--- src/rtl/dff_reg_arbiter_pkg.sv ---
// dff_arb_pkg: shared types, counter width and round-robin pick for dff_reg_arbiter
package dff_arb_pkg;
  typedef enum logic [1:0] {IDLE, GRANT, ACK} state_t;
  localparam int CNT_W = 16;
  function automatic logic [2:0] rr_pick(input logic [7:0] req, input logic [2:0] ptr, input int n);
    logic [2:0] w;
    int k;
    w = ptr;
    for (int i = 7; i >= 0; i--) begin
      k = (int'(ptr) + i) % n;
      if (i < n && req[3'(k)]) w = 3'(k);
    end
    return w;
  endfunction
endpackage

--- src/rtl/dff_reg_arbiter_if.sv ---
// dff_reg_arbiter_if: requester/arbiter bundle; grant_cnt present only with DFF_ARB_STATS_EN
interface dff_reg_arbiter_if
  import dff_arb_pkg::*;
#(
  parameter int N_REQ = 4,
  parameter int WIDTH = 8
);
  logic [N_REQ-1:0] req;
  logic [N_REQ*WIDTH-1:0] wdata;
  logic [N_REQ-1:0] gnt;
  logic [N_REQ-1:0] ack;
  logic [WIDTH-1:0] q;
  logic [$clog2(N_REQ)-1:0] owner;
  logic busy;
`ifdef DFF_ARB_STATS_EN
  logic [N_REQ*CNT_W-1:0] grant_cnt;
  modport master(output req, wdata, input gnt, ack, q, owner, busy, grant_cnt);
  modport slave(input req, wdata, output gnt, ack, q, owner, busy, grant_cnt);
`else
  modport master(output req, wdata, input gnt, ack, q, owner, busy);
  modport slave(input req, wdata, output gnt, ack, q, owner, busy);
`endif
endinterface

--- src/rtl/dff_reg_arbiter_dff_reg.sv ---
// dff_reg: WIDTH-bit D register with load enable and synchronous active-high reset
module dff_reg #(
  parameter int WIDTH = 8
) (
  input  logic             clk,
  input  logic             rst,
  input  logic             en,
  input  logic [WIDTH-1:0] d,
  output logic [WIDTH-1:0] q
);
  always_ff @(posedge clk) q <= rst ? '0 : en ? d : q;
endmodule

--- src/rtl/dff_reg_arbiter.sv ---
// dff_reg_arbiter: round-robin write arbiter for one shared register (optional DFF_ARB_STATS_EN grant counters)
module dff_reg_arbiter
  import dff_arb_pkg::*;
#(
  parameter int N_REQ = 4,
  parameter int WIDTH = 8
) (
  input logic clk,
  input logic rst,
  dff_reg_arbiter_if.slave bus
);
  localparam int IW = $clog2(N_REQ);
  state_t r_state;
  logic [IW-1:0] r_ptr;
  logic [IW-1:0] r_win;
  logic [IW-1:0] r_owner;
  logic [N_REQ-1:0] r_gnt;
  logic [N_REQ-1:0] r_ack;
  logic [7:0] w_req;
  logic [2:0] w_pick;
  logic w_load;
  logic [WIDTH-1:0] w_d;
  assign w_req = 8'(bus.req);
  assign w_pick = rr_pick(w_req, 3'(r_ptr), N_REQ);
  assign w_load = r_state == GRANT;
  assign w_d = bus.wdata[r_win*WIDTH +: WIDTH];
  always_ff @(posedge clk) begin
    if (rst) begin
      r_state <= IDLE;
      r_ptr <= '0;
      r_win <= '0;
      r_owner <= '0;
      r_gnt <= '0;
      r_ack <= '0;
    end else begin
      case (r_state)
        IDLE: if (|bus.req) begin
          r_win <= IW'(w_pick);
          r_gnt <= N_REQ'(1) << w_pick;
          r_state <= GRANT;
        end
        GRANT: begin
          r_gnt <= '0;
          r_ack <= N_REQ'(1) << r_win;
          r_owner <= r_win;
          r_state <= ACK;
        end
        ACK: begin
          r_ack <= '0;
          r_ptr <= (32'(r_win) == N_REQ - 1) ? '0 : r_win + 1'b1;
          r_state <= IDLE;
        end
        default: r_state <= IDLE;
      endcase
    end
  end
  dff_reg #(.WIDTH(WIDTH)) u_reg (
    .clk(clk),
    .rst(rst),
    .en(w_load),
    .d(w_d),
    .q(bus.q)
  );
  assign bus.gnt = r_gnt;
  assign bus.ack = r_ack;
  assign bus.owner = r_owner;
  assign bus.busy = r_state != IDLE;
`ifdef DFF_ARB_STATS_EN
  for (genvar i = 0; i < N_REQ; i++) begin : g_cnt
    logic [CNT_W-1:0] r_cnt;
    always_ff @(posedge clk) r_cnt <= rst ? '0 : (r_ack[i] && r_cnt != '1) ? r_cnt + 1'b1 : r_cnt;
    assign bus.grant_cnt[i*CNT_W +: CNT_W] = r_cnt;
  end
`endif
endmodule

--- src/flat_wrapper.sv ---
// flat-port wrapper written by rule: the top's interface ports become plain ports
module dff_reg_arbiter_flat import dff_arb_pkg::*;
#(
  parameter int N_REQ = 4,
  parameter int WIDTH = 8
)
  (clk, rst, bus_req, bus_wdata, bus_gnt, bus_ack, bus_q, bus_owner, bus_busy);
  dff_reg_arbiter_if #(.N_REQ(N_REQ), .WIDTH(WIDTH)) bus_i ();
  input logic clk;
  input logic rst;
  input wire logic [$bits(bus_i.req)-1:0] bus_req;
  input wire logic [$bits(bus_i.wdata)-1:0] bus_wdata;
  output wire logic [$bits(bus_i.gnt)-1:0] bus_gnt;
  output wire logic [$bits(bus_i.ack)-1:0] bus_ack;
  output wire logic [$bits(bus_i.q)-1:0] bus_q;
  output wire logic [$bits(bus_i.owner)-1:0] bus_owner;
  output wire logic [$bits(bus_i.busy)-1:0] bus_busy;
  assign bus_i.req = bus_req;
  assign bus_i.wdata = bus_wdata;
  assign bus_gnt = bus_i.gnt;
  assign bus_ack = bus_i.ack;
  assign bus_q = bus_i.q;
  assign bus_owner = bus_i.owner;
  assign bus_busy = bus_i.busy;
  dff_reg_arbiter #(.N_REQ(N_REQ), .WIDTH(WIDTH)) u_core (.clk(clk), .rst(rst), .bus(bus_i));
endmodule
--- config.mk ---
export PLATFORM = asap7
export DESIGN_NAME = dff_reg_arbiter_flat
export DESIGN_NICKNAME = d
export VERILOG_FILES = /design/src/rtl/dff_reg_arbiter_pkg.sv /design/src/rtl/dff_reg_arbiter_if.sv /design/src/rtl/dff_reg_arbiter_dff_reg.sv /design/src/rtl/dff_reg_arbiter.sv /design/src/flat_wrapper.sv
export SDC_FILE = /design/constraint.sdc
export NUM_CORES = 1
export LEC_CHECK = 0
export BUFFER_PORTS_ARGS = -buffer_cell BUFx2_ASAP7_75t_R
export CORE_UTILIZATION = 30
export CORNER = TC
export DETAILED_ROUTE_END_ITERATION = 8
export SYNTH_ARGS = -nofsm -noshare
export SYNTH_HDL_FRONTEND = slang
export SYNTH_SLANG_ARGS = --single-unit
--- constraint.sdc ---
# times in ps, capacitances in fF
create_clock -name clk -period 430 [get_ports clk]
set_clock_uncertainty 5 [all_clocks]
set_input_delay 21.5 -clock clk [delete_from_list [all_inputs] [get_ports clk]]
set_output_delay 21.5 -clock clk [all_outputs]
set_load 1 [all_outputs]
==> impl_metrics.csv, run 1 <==
group,metric,value,unit
status,status,"completed",
synth,synth-compound-area-share,38.5,%
routing,viasPerCell,6.15,
synth,avgSynthCellArea,0.125,µm²
place,dp.final_hpwl,368,µm
routing,wl_m4,43,µm
sta,slew_viol_final,0,
final_layout,nNetsFinal,257,
synth,synth-adder-area-share,0,%
clocking,clk_root_buffer_cell,"BUFx2",
grt,grt_max_degree,23,
clocking,cts_buffers,3,
worst_setup_path,max_stage_delay,90,ps
power,power.density,6600,nW/µm²
sta,rsz0062_at_grt,"no",
worst_setup_path,required,465,ps
floorplanning,ioPinCount,57,
routing,totalWireLength,464,µm
final_layout,post-route-util,39.1,%
sta,worst_pin_slew,122,ps
grt,groute.usage.overall,5.30,%
clocking,post_cts_resized,0,
worst_setup_path,path_delay_family,"flip-flops",
clocking,cts_tree,"done",
sta,fin_crit,279,ps
sta,fin_setup_tns,0,ps
synth,synthArstFlopShare,0,%
synth,synthSimpleGateAreaFrac,17.3,%
synth,ys.flop_type,"DFFHQNx1",
routing,drtIter0Drc,47,
clocking,clk_latency,51,ps
worst_setup_path,path_max_fanout,16,
routing,post_drt_wl_per_cell,1.67,µm
routing,m2Wirelength,194,µm
clocking,clk_pin_slew,41,ps
floorplanning,core,66.9,µm²
routing,topRoutingLayerUsed,"M5",
floorplanning,dieArea,107,µm²
final_layout,antenna_cells,0,
floorplanning,start_util,31.0,%
synth,synth_seq_cells,24,
worst_setup_path,crit_chain,"INVx1 > NAND2x1 > OA211x2",
synth,synth_nets,204,
worst_setup_path,cpMaxStageDelayCell,"DFFHQNx1",
clocking,cts_num_sinks,24,
routing,wl_m3,198,µm
place,io_buffers,56,
final_layout,fillers,363,
synth,syn_inst,166,
sta,fin_crit_sh,64.9,%
grt,grt_pass1_vias,1676,
sta,max_freq,3580,MHz
grt,grt_overflow_total,0,
power,ir_drop,0.00137,V
worst_setup_path,arrival,314,ps
synth,synthXorXnorAreaFrac,0,%
final_layout,seq_area,7.00,µm²
worst_setup_path,worstSetupStartpointType,"register",
routing,first_pass_iters,4,
worst_setup_path,worstSetupPathType,"register to register",
routing,drc,0,
job,cap_violations,0,
synth,yosysUniqueCellTypes,27,
sta,finalHoldViolCount,0,
synth,ys_warn_count,1,
sta,relSlewSlack,62.0,%
synth,synth_comb_area_leader,"compound AO/OA/AOI/OAI gates",
floorplanning,fp.dieW,10.3,µm
worst_setup_path,crit_buf_inv,1,
floorplanning,fp.dieH,10.3,µm
place,gp_congestion,0.487,
routing,postRouteAntennaNets,0,
worst_setup_path,end_kind,"register",
synth,yosysSeqAreaShare,33.7,%
synth,synth_area,20.8,µm²
hold_path,min_path_type,"input pin to register",
grt,grt_pass1_wl,743,µm
final_layout,multi_input_area,11.6,µm²
floorplanning,fp-row-count,30,
power,leakage,21.2,nW
final_layout,areaGrowthSynthToFinish,26.0,%
routing,num_vias,1709,
final_layout,layout-drive-gt1-share,53.2,%
sta,setup_viol,0,
clocking,cts_max_level,1,
clocking,cts_max_path_buffers,2,
worst paths after layout:
| path | from | to | slack (ps) | cells past startpoint |
|---|---|---|---|---|
| setup / recovery | u_core.r_state[0] | u_core.u_reg.q[0] | 151 | 3 |
| hold / removal | rst | u_core.r_ptr[1] | 7 | 4 |
| setup reg to reg | u_core.r_state[0] | u_core.u_reg.q[0] | 151 | 3 |
| hold reg to reg | u_core.bus.gnt[2] | u_core.bus.gnt[2] | 65 | 2 |
timing repair:
item,in CTS,in global routing
hold buffers,2,0
setup buffers,0,0
hold endpoints to repair,2,0
per-stage QoR:
stage | setup WS (ps) | cells | power [W] | hold slack, ps | area [µm²]
2_1_floorplan | 207 | 166 | 0.000132 | 12.2 | 20.8
3_3_place_gp | 154 | 272 | 0.000147 | 37.3 | 25.7
3_5_place_dp | 149 | 272 | 0.000147 | 37.2 | 25.7
4_1_cts | 150 | 278 | 0.000174 | 7.61 | 26.2
5_1_grt | 136 | 278 | 0.000178 | 9.62 | 26.2
6_report | 151 | 278 | 0.000173 | 7.31 | 26.2
cells in the final DEF (no fill, tap or decap), types with 2 or more instances in the layout:
master / n
AO33x2: 4
OA21x2: 3
AO222x2: 9
AO22x1: 2
AOI21x1: 2
OA222x2: 2
AND3x1: 2
OA211x2: 15
BUFx2: 61
OR2x2: 2
AOI22x1: 2
NAND2x1: 8
OAI22x1: 2
AND2x2: 14
INVx1: 28
AO21x1: 22
NOR2x1: 6
DFFHQNx1: 24
area by class of cell:
class	instances	area share, %
repair buffers	59	16.5
clock buffers	3	0.835
inverters	28	4.68
clock inverters	1	0.278
flip-flops and latches	24	26.7
well taps	60	6.68
multi-input cells	103	44.3
power by group:
group          internal, W  total [W]  leakage, nW  switching, W
clock network   0.00000827  0.0000292        0.281     0.0000210
registers        0.0000750  0.0000811         5.37    0.00000614
logic            0.0000350  0.0000624         15.6     0.0000274
total             0.000118   0.000173         21.2     0.0000545
cells in the mapped netlist, drive strengths merged (2+ instances only):
library cell / n / area share [%]
AO22: 2 / 1.3
DFFHQN: 24 / 34
AO21: 22 / 9.3
NAND2: 8 / 3.4
OA21: 3 / 1.5
AOI21: 2 / 1.1
OAI22: 2 / 1.4
OA211: 15 / 8.4
OA222: 2 / 1.7
AND3: 2 / 0.84
INV: 28 / 5.9
AO222: 9 / 7.6
NOR2: 7 / 3.2
OR2: 2 / 0.84
AOI22: 2 / 1.4
AND2: 14 / 5.9
BUF: 11 / 4.6
AO33: 4 / 2.8
worst reg2reg max path: stages, from the launching register on:
cell and delay, ps:
DFFHQNx1 90, INVx1 66, NAND2x1 67, OA211x2 44
sequential cells by signal, summed over array words and instances, names as in the netlist:
name,cells
u_core.r_state,2
u_core.bus.gnt,4
u_core.u_reg.q,8
u_core.bus.ack,4
u_core.r_ptr,2
u_core.r_win,2
u_core.bus.owner,2
layer usage:
layer  GRT usage (%)  vias up
M3              9.35       91
M7                 0        -
M6                 0        0
M1                 -      702
M4              1.87       32
M2              12.1      884
M5              2.69        0
cell families after synthesis:
| logic type | Yosys count |
|---|---|
| DFF | 24 |
| buffers and inverters | 39 |
| AOI/OAI and AO/OA | 66 |
| and+or+nand+nor | 37 |
No activity file was read; power rests on OpenSTA's default activity.
==> run 2: changes to the inputs <==
==> constraint.sdc (replaced) <==
# times in ps, capacitances in fF
create_clock -name clk -period 240 [get_ports clk]
set_clock_uncertainty 5 [all_clocks]
set_input_delay 12 -clock clk [delete_from_list [all_inputs] [get_ports clk]]
set_output_delay 12 -clock clk [all_outputs]
set_load 1 [all_outputs]
==> run 2 against run 1 <==
Compared with the run above: highest routed layer unchanged; cell area rose by 3.3%; core utilization is 1.3 points higher; total power is 80% higher; hold slack got worse by 2.2 ps; via count grew 0.41%; non-clock buffer count rose by 10; register-to-register slack got worse by 140 ps; critical endpoint unchanged; flip-flop and latch count unchanged; largest power group unchanged; sequential share of layout area decreased by 0.81 points.
==> impl_metrics.csv, run 2 (synthesized netlist as in run 1, its figures left out) <==
group,metric,value,unit
final_layout,design_area,27.1,µm²
clocking,cts_tree,"done",
floorplanning,core,66.9,µm²
routing,drtIter0Drc,30,
final_layout,layout-drive-gt1-share,56.4,%
place,place_area,26.5,µm²
grt,grt_pass1_vias,1677,
sta,max_freq,4440,MHz
sta,finalHoldViolCount,0,
sta,fin_crit,225,ps
final_layout,nNetsFinal,267,
worst_setup_path,crit_chain,"BUFx3 > AND2x2 > AO21x1 > AO222x2 > OA211x2",
routing,postRouteAntennaNets,0,
sta,fin_crit_sh,93.9,%
clocking,cts_max_path_buffers,2,
power,power.internal,0.000216,W
final_layout,antenna_cells,0,
grt,groute.usage.overall,5.26,%
sta,fin_setup_tns,0,ps
grt,grt_overflow_total,0,
power,swShare,30.5,%
sta,relSlewSlack,62.7,%
final_layout,layout.cells.most_common,"BUFx2",
routing,viasPerCell,5.98,
final_layout,largest_reg_flops,8,
place,gp_congestion,0.494,
power,combPwrFrac,39.6,%
grt,m4_usage,2.02,%
worst_setup_path,worstSetupPathType,"register to register",
grt,grt_busiest_layer,"M2",
final_layout,areaGrowthSynthToFinish,30.2,%
power,pwr-share-clk,14.9,%
final_layout,regMostFlops,"u_core.u_reg.q",
clocking,cts_num_sinks,24,
power,power.density,11500,nW/µm²
floorplanning,start_util,31.0,%
grt,grt_max_degree,23,
worst_setup_path,max_stage_delay,64,ps
place,io_buffers,56,
clocking,cts_max_level,1,
job,cap_violations,0,
place,dp.final_hpwl,374,µm
floorplanning,dieArea,107,µm²
sta,worst_pin_slew,119,ps
sta,rsz0062_at_grt,"no",
clocking,clk_latency,48,ps
worst_setup_path,arrival,268,ps
power,ir_drop,0.00225,V
floorplanning,fp-row-count,30,
floorplanning,fp.dieW,10.3,µm
power,leakage,22.7,nW
clocking,cts_buffers,3,
final_layout,post-route-util,40.4,%
sta,slew_viol_final,0,
worst_setup_path,end_kind,"register",
power,finalPower,0.000311,W
routing,totalWireLength,448,µm
grt,grt_pass1_wl,739,µm
floorplanning,ioPinCount,57,
worst_setup_path,required,282,ps
routing,num_vias,1716,
status,status,"completed",
grt,m2_usage,11.5,%
grt,gr-usage-m3,9.41,%
power,seqPwrFrac,45.5,%
worst_setup_path,worstSetupStartpointType,"register",
power,p_switching,0.0000950,W
clocking,clk_root_buffer_cell,"BUFx2",
worst_setup_path,path_max_fanout,11,
routing,post_drt_wl_per_cell,1.56,µm
worst_setup_path,cpMaxStageDelayCell,"DFFHQNx1",
final_layout,layout_common_cells,"BUFx2 (62), INVx1 (27), DFFHQNx1 (23), AO21x1 (22), OA211x2 (15)",
worst_setup_path,reg2reg_slack,15,ps
routing,first_pass_iters,3,
clocking,clk_pin_slew,39,ps
hold_path,min_path_type,"input pin to register",
routing,drc,0,
sta,setup_viol,0,
floorplanning,fp.dieH,10.3,µm
-- run 2: changes by cell type in the layout (fill, tap and decap cells not counted), sizes merged --
cell / change
BUF: +10
INV: -1
-- run 2: path summary, 6_finish.rpt --
check,startpoint,endpoint,cells after the start
setup reg to reg,u_core.r_win[1],u_core.u_reg.q[0],5
hold reg to reg,u_core.bus.gnt[2],u_core.bus.gnt[2],2
setup / recovery,u_core.r_win[1],u_core.u_reg.q[0],5
hold / removal,rst,u_core.r_state[0],4
-- run 2: metrics by stage --
| step | instances | hold WS [ps] | setup slack, ps |
|---|---|---|---|
| after CTS | 287 | 3.81 | 6.36 |
| after global placement | 281 | 27.5 | 10.3 |
| after global routing | 287 | 3.30 | 8.50 |
| after floorplan | 166 | 2.69 | 17.3 |
| final | 287 | 5.16 | 14.5 |
| after detailed placement | 281 | 27.6 | 5.78 |
-- run 2: power by group through the flow --
stage	clock, W	sequential (W)	combinational (W)
global route	0.0000518	0.000142	0.000130
detailed placement	0	0.000147	0.000123
floorplan	0	0.000145	0.0000917
global placement	0	0.000147	0.000123
CTS	0.0000479	0.000141	0.000124
finish	0.0000465	0.000142	0.000123
-- run 2: final cells by class --
cell class,count,area (µm²)
Clock buffer,3,0.219
Fill cell,372,39.9
Inverter,28,1.24
Multi-Input combinational cell,103,11.7
Sequential cell,24,7.01
Tap cell,60,1.75
Timing Repair Buffer,69,5.18
-- run 2: metal layers --
metal  share of wire, %  wire, µm  up-vias
M1                    -         -      721
M2                   41       182      874
M3                   44       195       88
M4                  8.9        40       33
M5                  6.5        29        0
M6                    0         0        0
M7                    0         0        -
-- run 2: repair_timing --
item,CTS,global route
setup endpoints to repair,1,1
gates resized for setup,1,2
hold endpoints to repair,6,0
hold buffers,3,0
cloned,0,0
setup buffers,0,0
-- run 2: critical path, delay by kind of cell (launching register included) --
family                 cells  cell delay (ps)
AOI/OAI and AO/OA          3               97
and+or+nand+nor            1               24
buffers and inverters      1               32
DFF                        1               64
==> run 3: changes to the inputs <==
--- a/config.mk
+++ b/config.mk
@@ -9,6 +9,7 @@
 export CORE_UTILIZATION = 30
 export CORNER = TC
 export DETAILED_ROUTE_END_ITERATION = 8
+export PLACE_DENSITY = 0.65
 export SYNTH_ARGS = -nofsm -noshare
 export SYNTH_HDL_FRONTEND = slang
 export SYNTH_SLANG_ARGS = --single-unit
==> run 3 against run 2 <==
Compared with the run above: combinational power hardly changed; first-iteration DRC count down 23%; via count up 1.6%; cell area unchanged; critical path type unchanged; largest cell class unchanged.
==> impl_metrics.csv, run 3 (synthesized netlist as in run 1, its figures left out) <==
group,metric,value,unit
floorplanning,fp-row-count,30,
final_layout,layout_common_cells,"BUFx2 (62), INVx1 (27), DFFHQNx1 (23), AO21x1 (22), OA211x2 (15)",
place,io_buffers,56,
power,ir_drop,0.00269,V
worst_setup_path,arrival,277,ps
job,cap_violations,0,
floorplanning,start_util,31.0,%
worst_setup_path,worstSetupPathType,"register to register",
clocking,cts_max_path_buffers,2,
power,finalPower,0.000320,W
routing,post_drt_wl_per_cell,1.58,µm
sta,relSlewSlack,61.3,%
worst_setup_path,reg2reg_slack,6,ps
grt,grt_pass1_wl,752,µm
final_layout,antenna_cells,0,
sta,worst_pin_slew,124,ps
final_layout,nNetsFinal,265,
worst_setup_path,required,283,ps
worst_setup_path,path_max_fanout,10,
routing,drtIter0Drc,23,
hold_path,min_path_type,"input pin to register",
clocking,clk_latency,49,ps
final_layout,largest_reg_flops,8,
place,dp.final_hpwl,376,µm
clocking,cts_max_level,1,
sta,rsz0062_at_grt,"no",
power,power.density,11800,nW/µm²
sta,fin_crit,234,ps
final_layout,multi_input_area,11.7,µm²
grt,grt_pass1_vias,1744,
worst_setup_path,end_kind,"register",
worst_setup_path,worstSetupStartpointType,"register",
final_layout,seq_area,7.01,µm²
sta,finalHoldViolCount,0,
floorplanning,dieArea,107,µm²
clocking,cts_num_sinks,24,
grt,grt_max_degree,23,
worst_setup_path,r2r_start,"u_core.r_win[1]",
sta,fin_setup_tns,0,ps
routing,totalWireLength,453,µm
clocking,cts_buffers,3,
routing,postRouteAntennaNets,0,
power,leakage,22.7,nW
routing,drc,0,
sta,setup_viol,0,
final_layout,areaGrowthSynthToFinish,30.2,%
place,gp_congestion,0.523,
hold_path,hp-start,"rst",
routing,first_pass_iters,3,
grt,grt_overflow_total,0,
floorplanning,fp.dieW,10.3,µm
clocking,clk_root_buffer_cell,"BUFx2",
status,status,"completed",
sta,max_freq,4280,MHz
final_layout,fillers,370,
final_layout,layout-drive-gt1-share,56.2,%
clocking,cts_tree,"done",
floorplanning,ioPinCount,57,
final_layout,layout.cells.most_common,"BUFx2",
final_layout,regMostFlops,"u_core.u_reg.q",
floorplanning,core,66.9,µm²
sta,slew_viol_final,0,
clocking,postCtsSetupBuffers,0,
clocking,clk_pin_slew,42,ps
worst_setup_path,crit_start,"u_core.r_win[1]",
routing,num_vias,1744,
sta,fin_crit_sh,97.4,%
floorplanning,fp.dieH,10.3,µm
grt,groute.usage.overall,5.33,%
routing,viasPerCell,6.10,
## run 3: timing repair
action	4_1_cts	5_1_grt
endpoints found under the hold margin	6	0
setup endpoints to repair	2	2
hold buffers	3	0
cloned	0	0
gates resized for setup	1	2
## run 3: cell type report
cell class	count	area share [%]
Inverter	28	4.58
Tap cell	60	6.47
Multi-Input combinational cell	103	43.1
Timing Repair Buffer	67	18.7
Sequential cell	24	25.9
Clock buffer	4	1.24
## run 3: metal layers
layer  vias up  global-route usage, %  routed length (µm)
M7           -                      0                   0
M6           0                      0                   0
M5           0                   3.54                  45
M4          40                   1.31                  30
M3          98                   9.72                 199
M2         888                   11.6                 178
M1         718                      -                   -
## run 3: worst max-delay path, cell delays in order, from the launching register on
cell	delay (ps)
DFFHQNx1	71
INVx1	38
AND2x2	41
AO222x2	45
OA211x2	32
## run 3: power by group
group / internal [W] / total, W / switching, W
registers: 0.000134 / 0.000142 / 0.00000759
clock network: 0.0000206 / 0.0000555 / 0.0000350
logic: 0.0000683 / 0.000122 / 0.0000540
total: 0.000223 / 0.000320 / 0.0000966
## run 3: path summary, 6_finish.rpt
check                                          to  cells past startpoint
worst max-delay path            u_core.u_reg.q[6]                      4
worst min-delay path            u_core.r_state[0]                      4
worst max register to register  u_core.u_reg.q[6]                      4
worst min register to register  u_core.bus.gnt[1]                      2
## run 3: stage by stage
stage | util (%) | hold WS, ps | cell area, µm² | setup slack [ps] | std cells
after detailed placement | 39.5 | 27.7 | 26.4 | 2.53 | 279
after global placement | 39.5 | 27.7 | 26.4 | 7.00 | 279
after floorplan | - | 2.69 | 20.8 | 17.3 | 166
after global routing | 40.4 | 3.88 | 27.1 | 0.704 | 286
final | 40.4 | 2.75 | 27.1 | 6.24 | 286
after CTS | 40.3 | 1.09 | 27.0 | 4.75 | 286
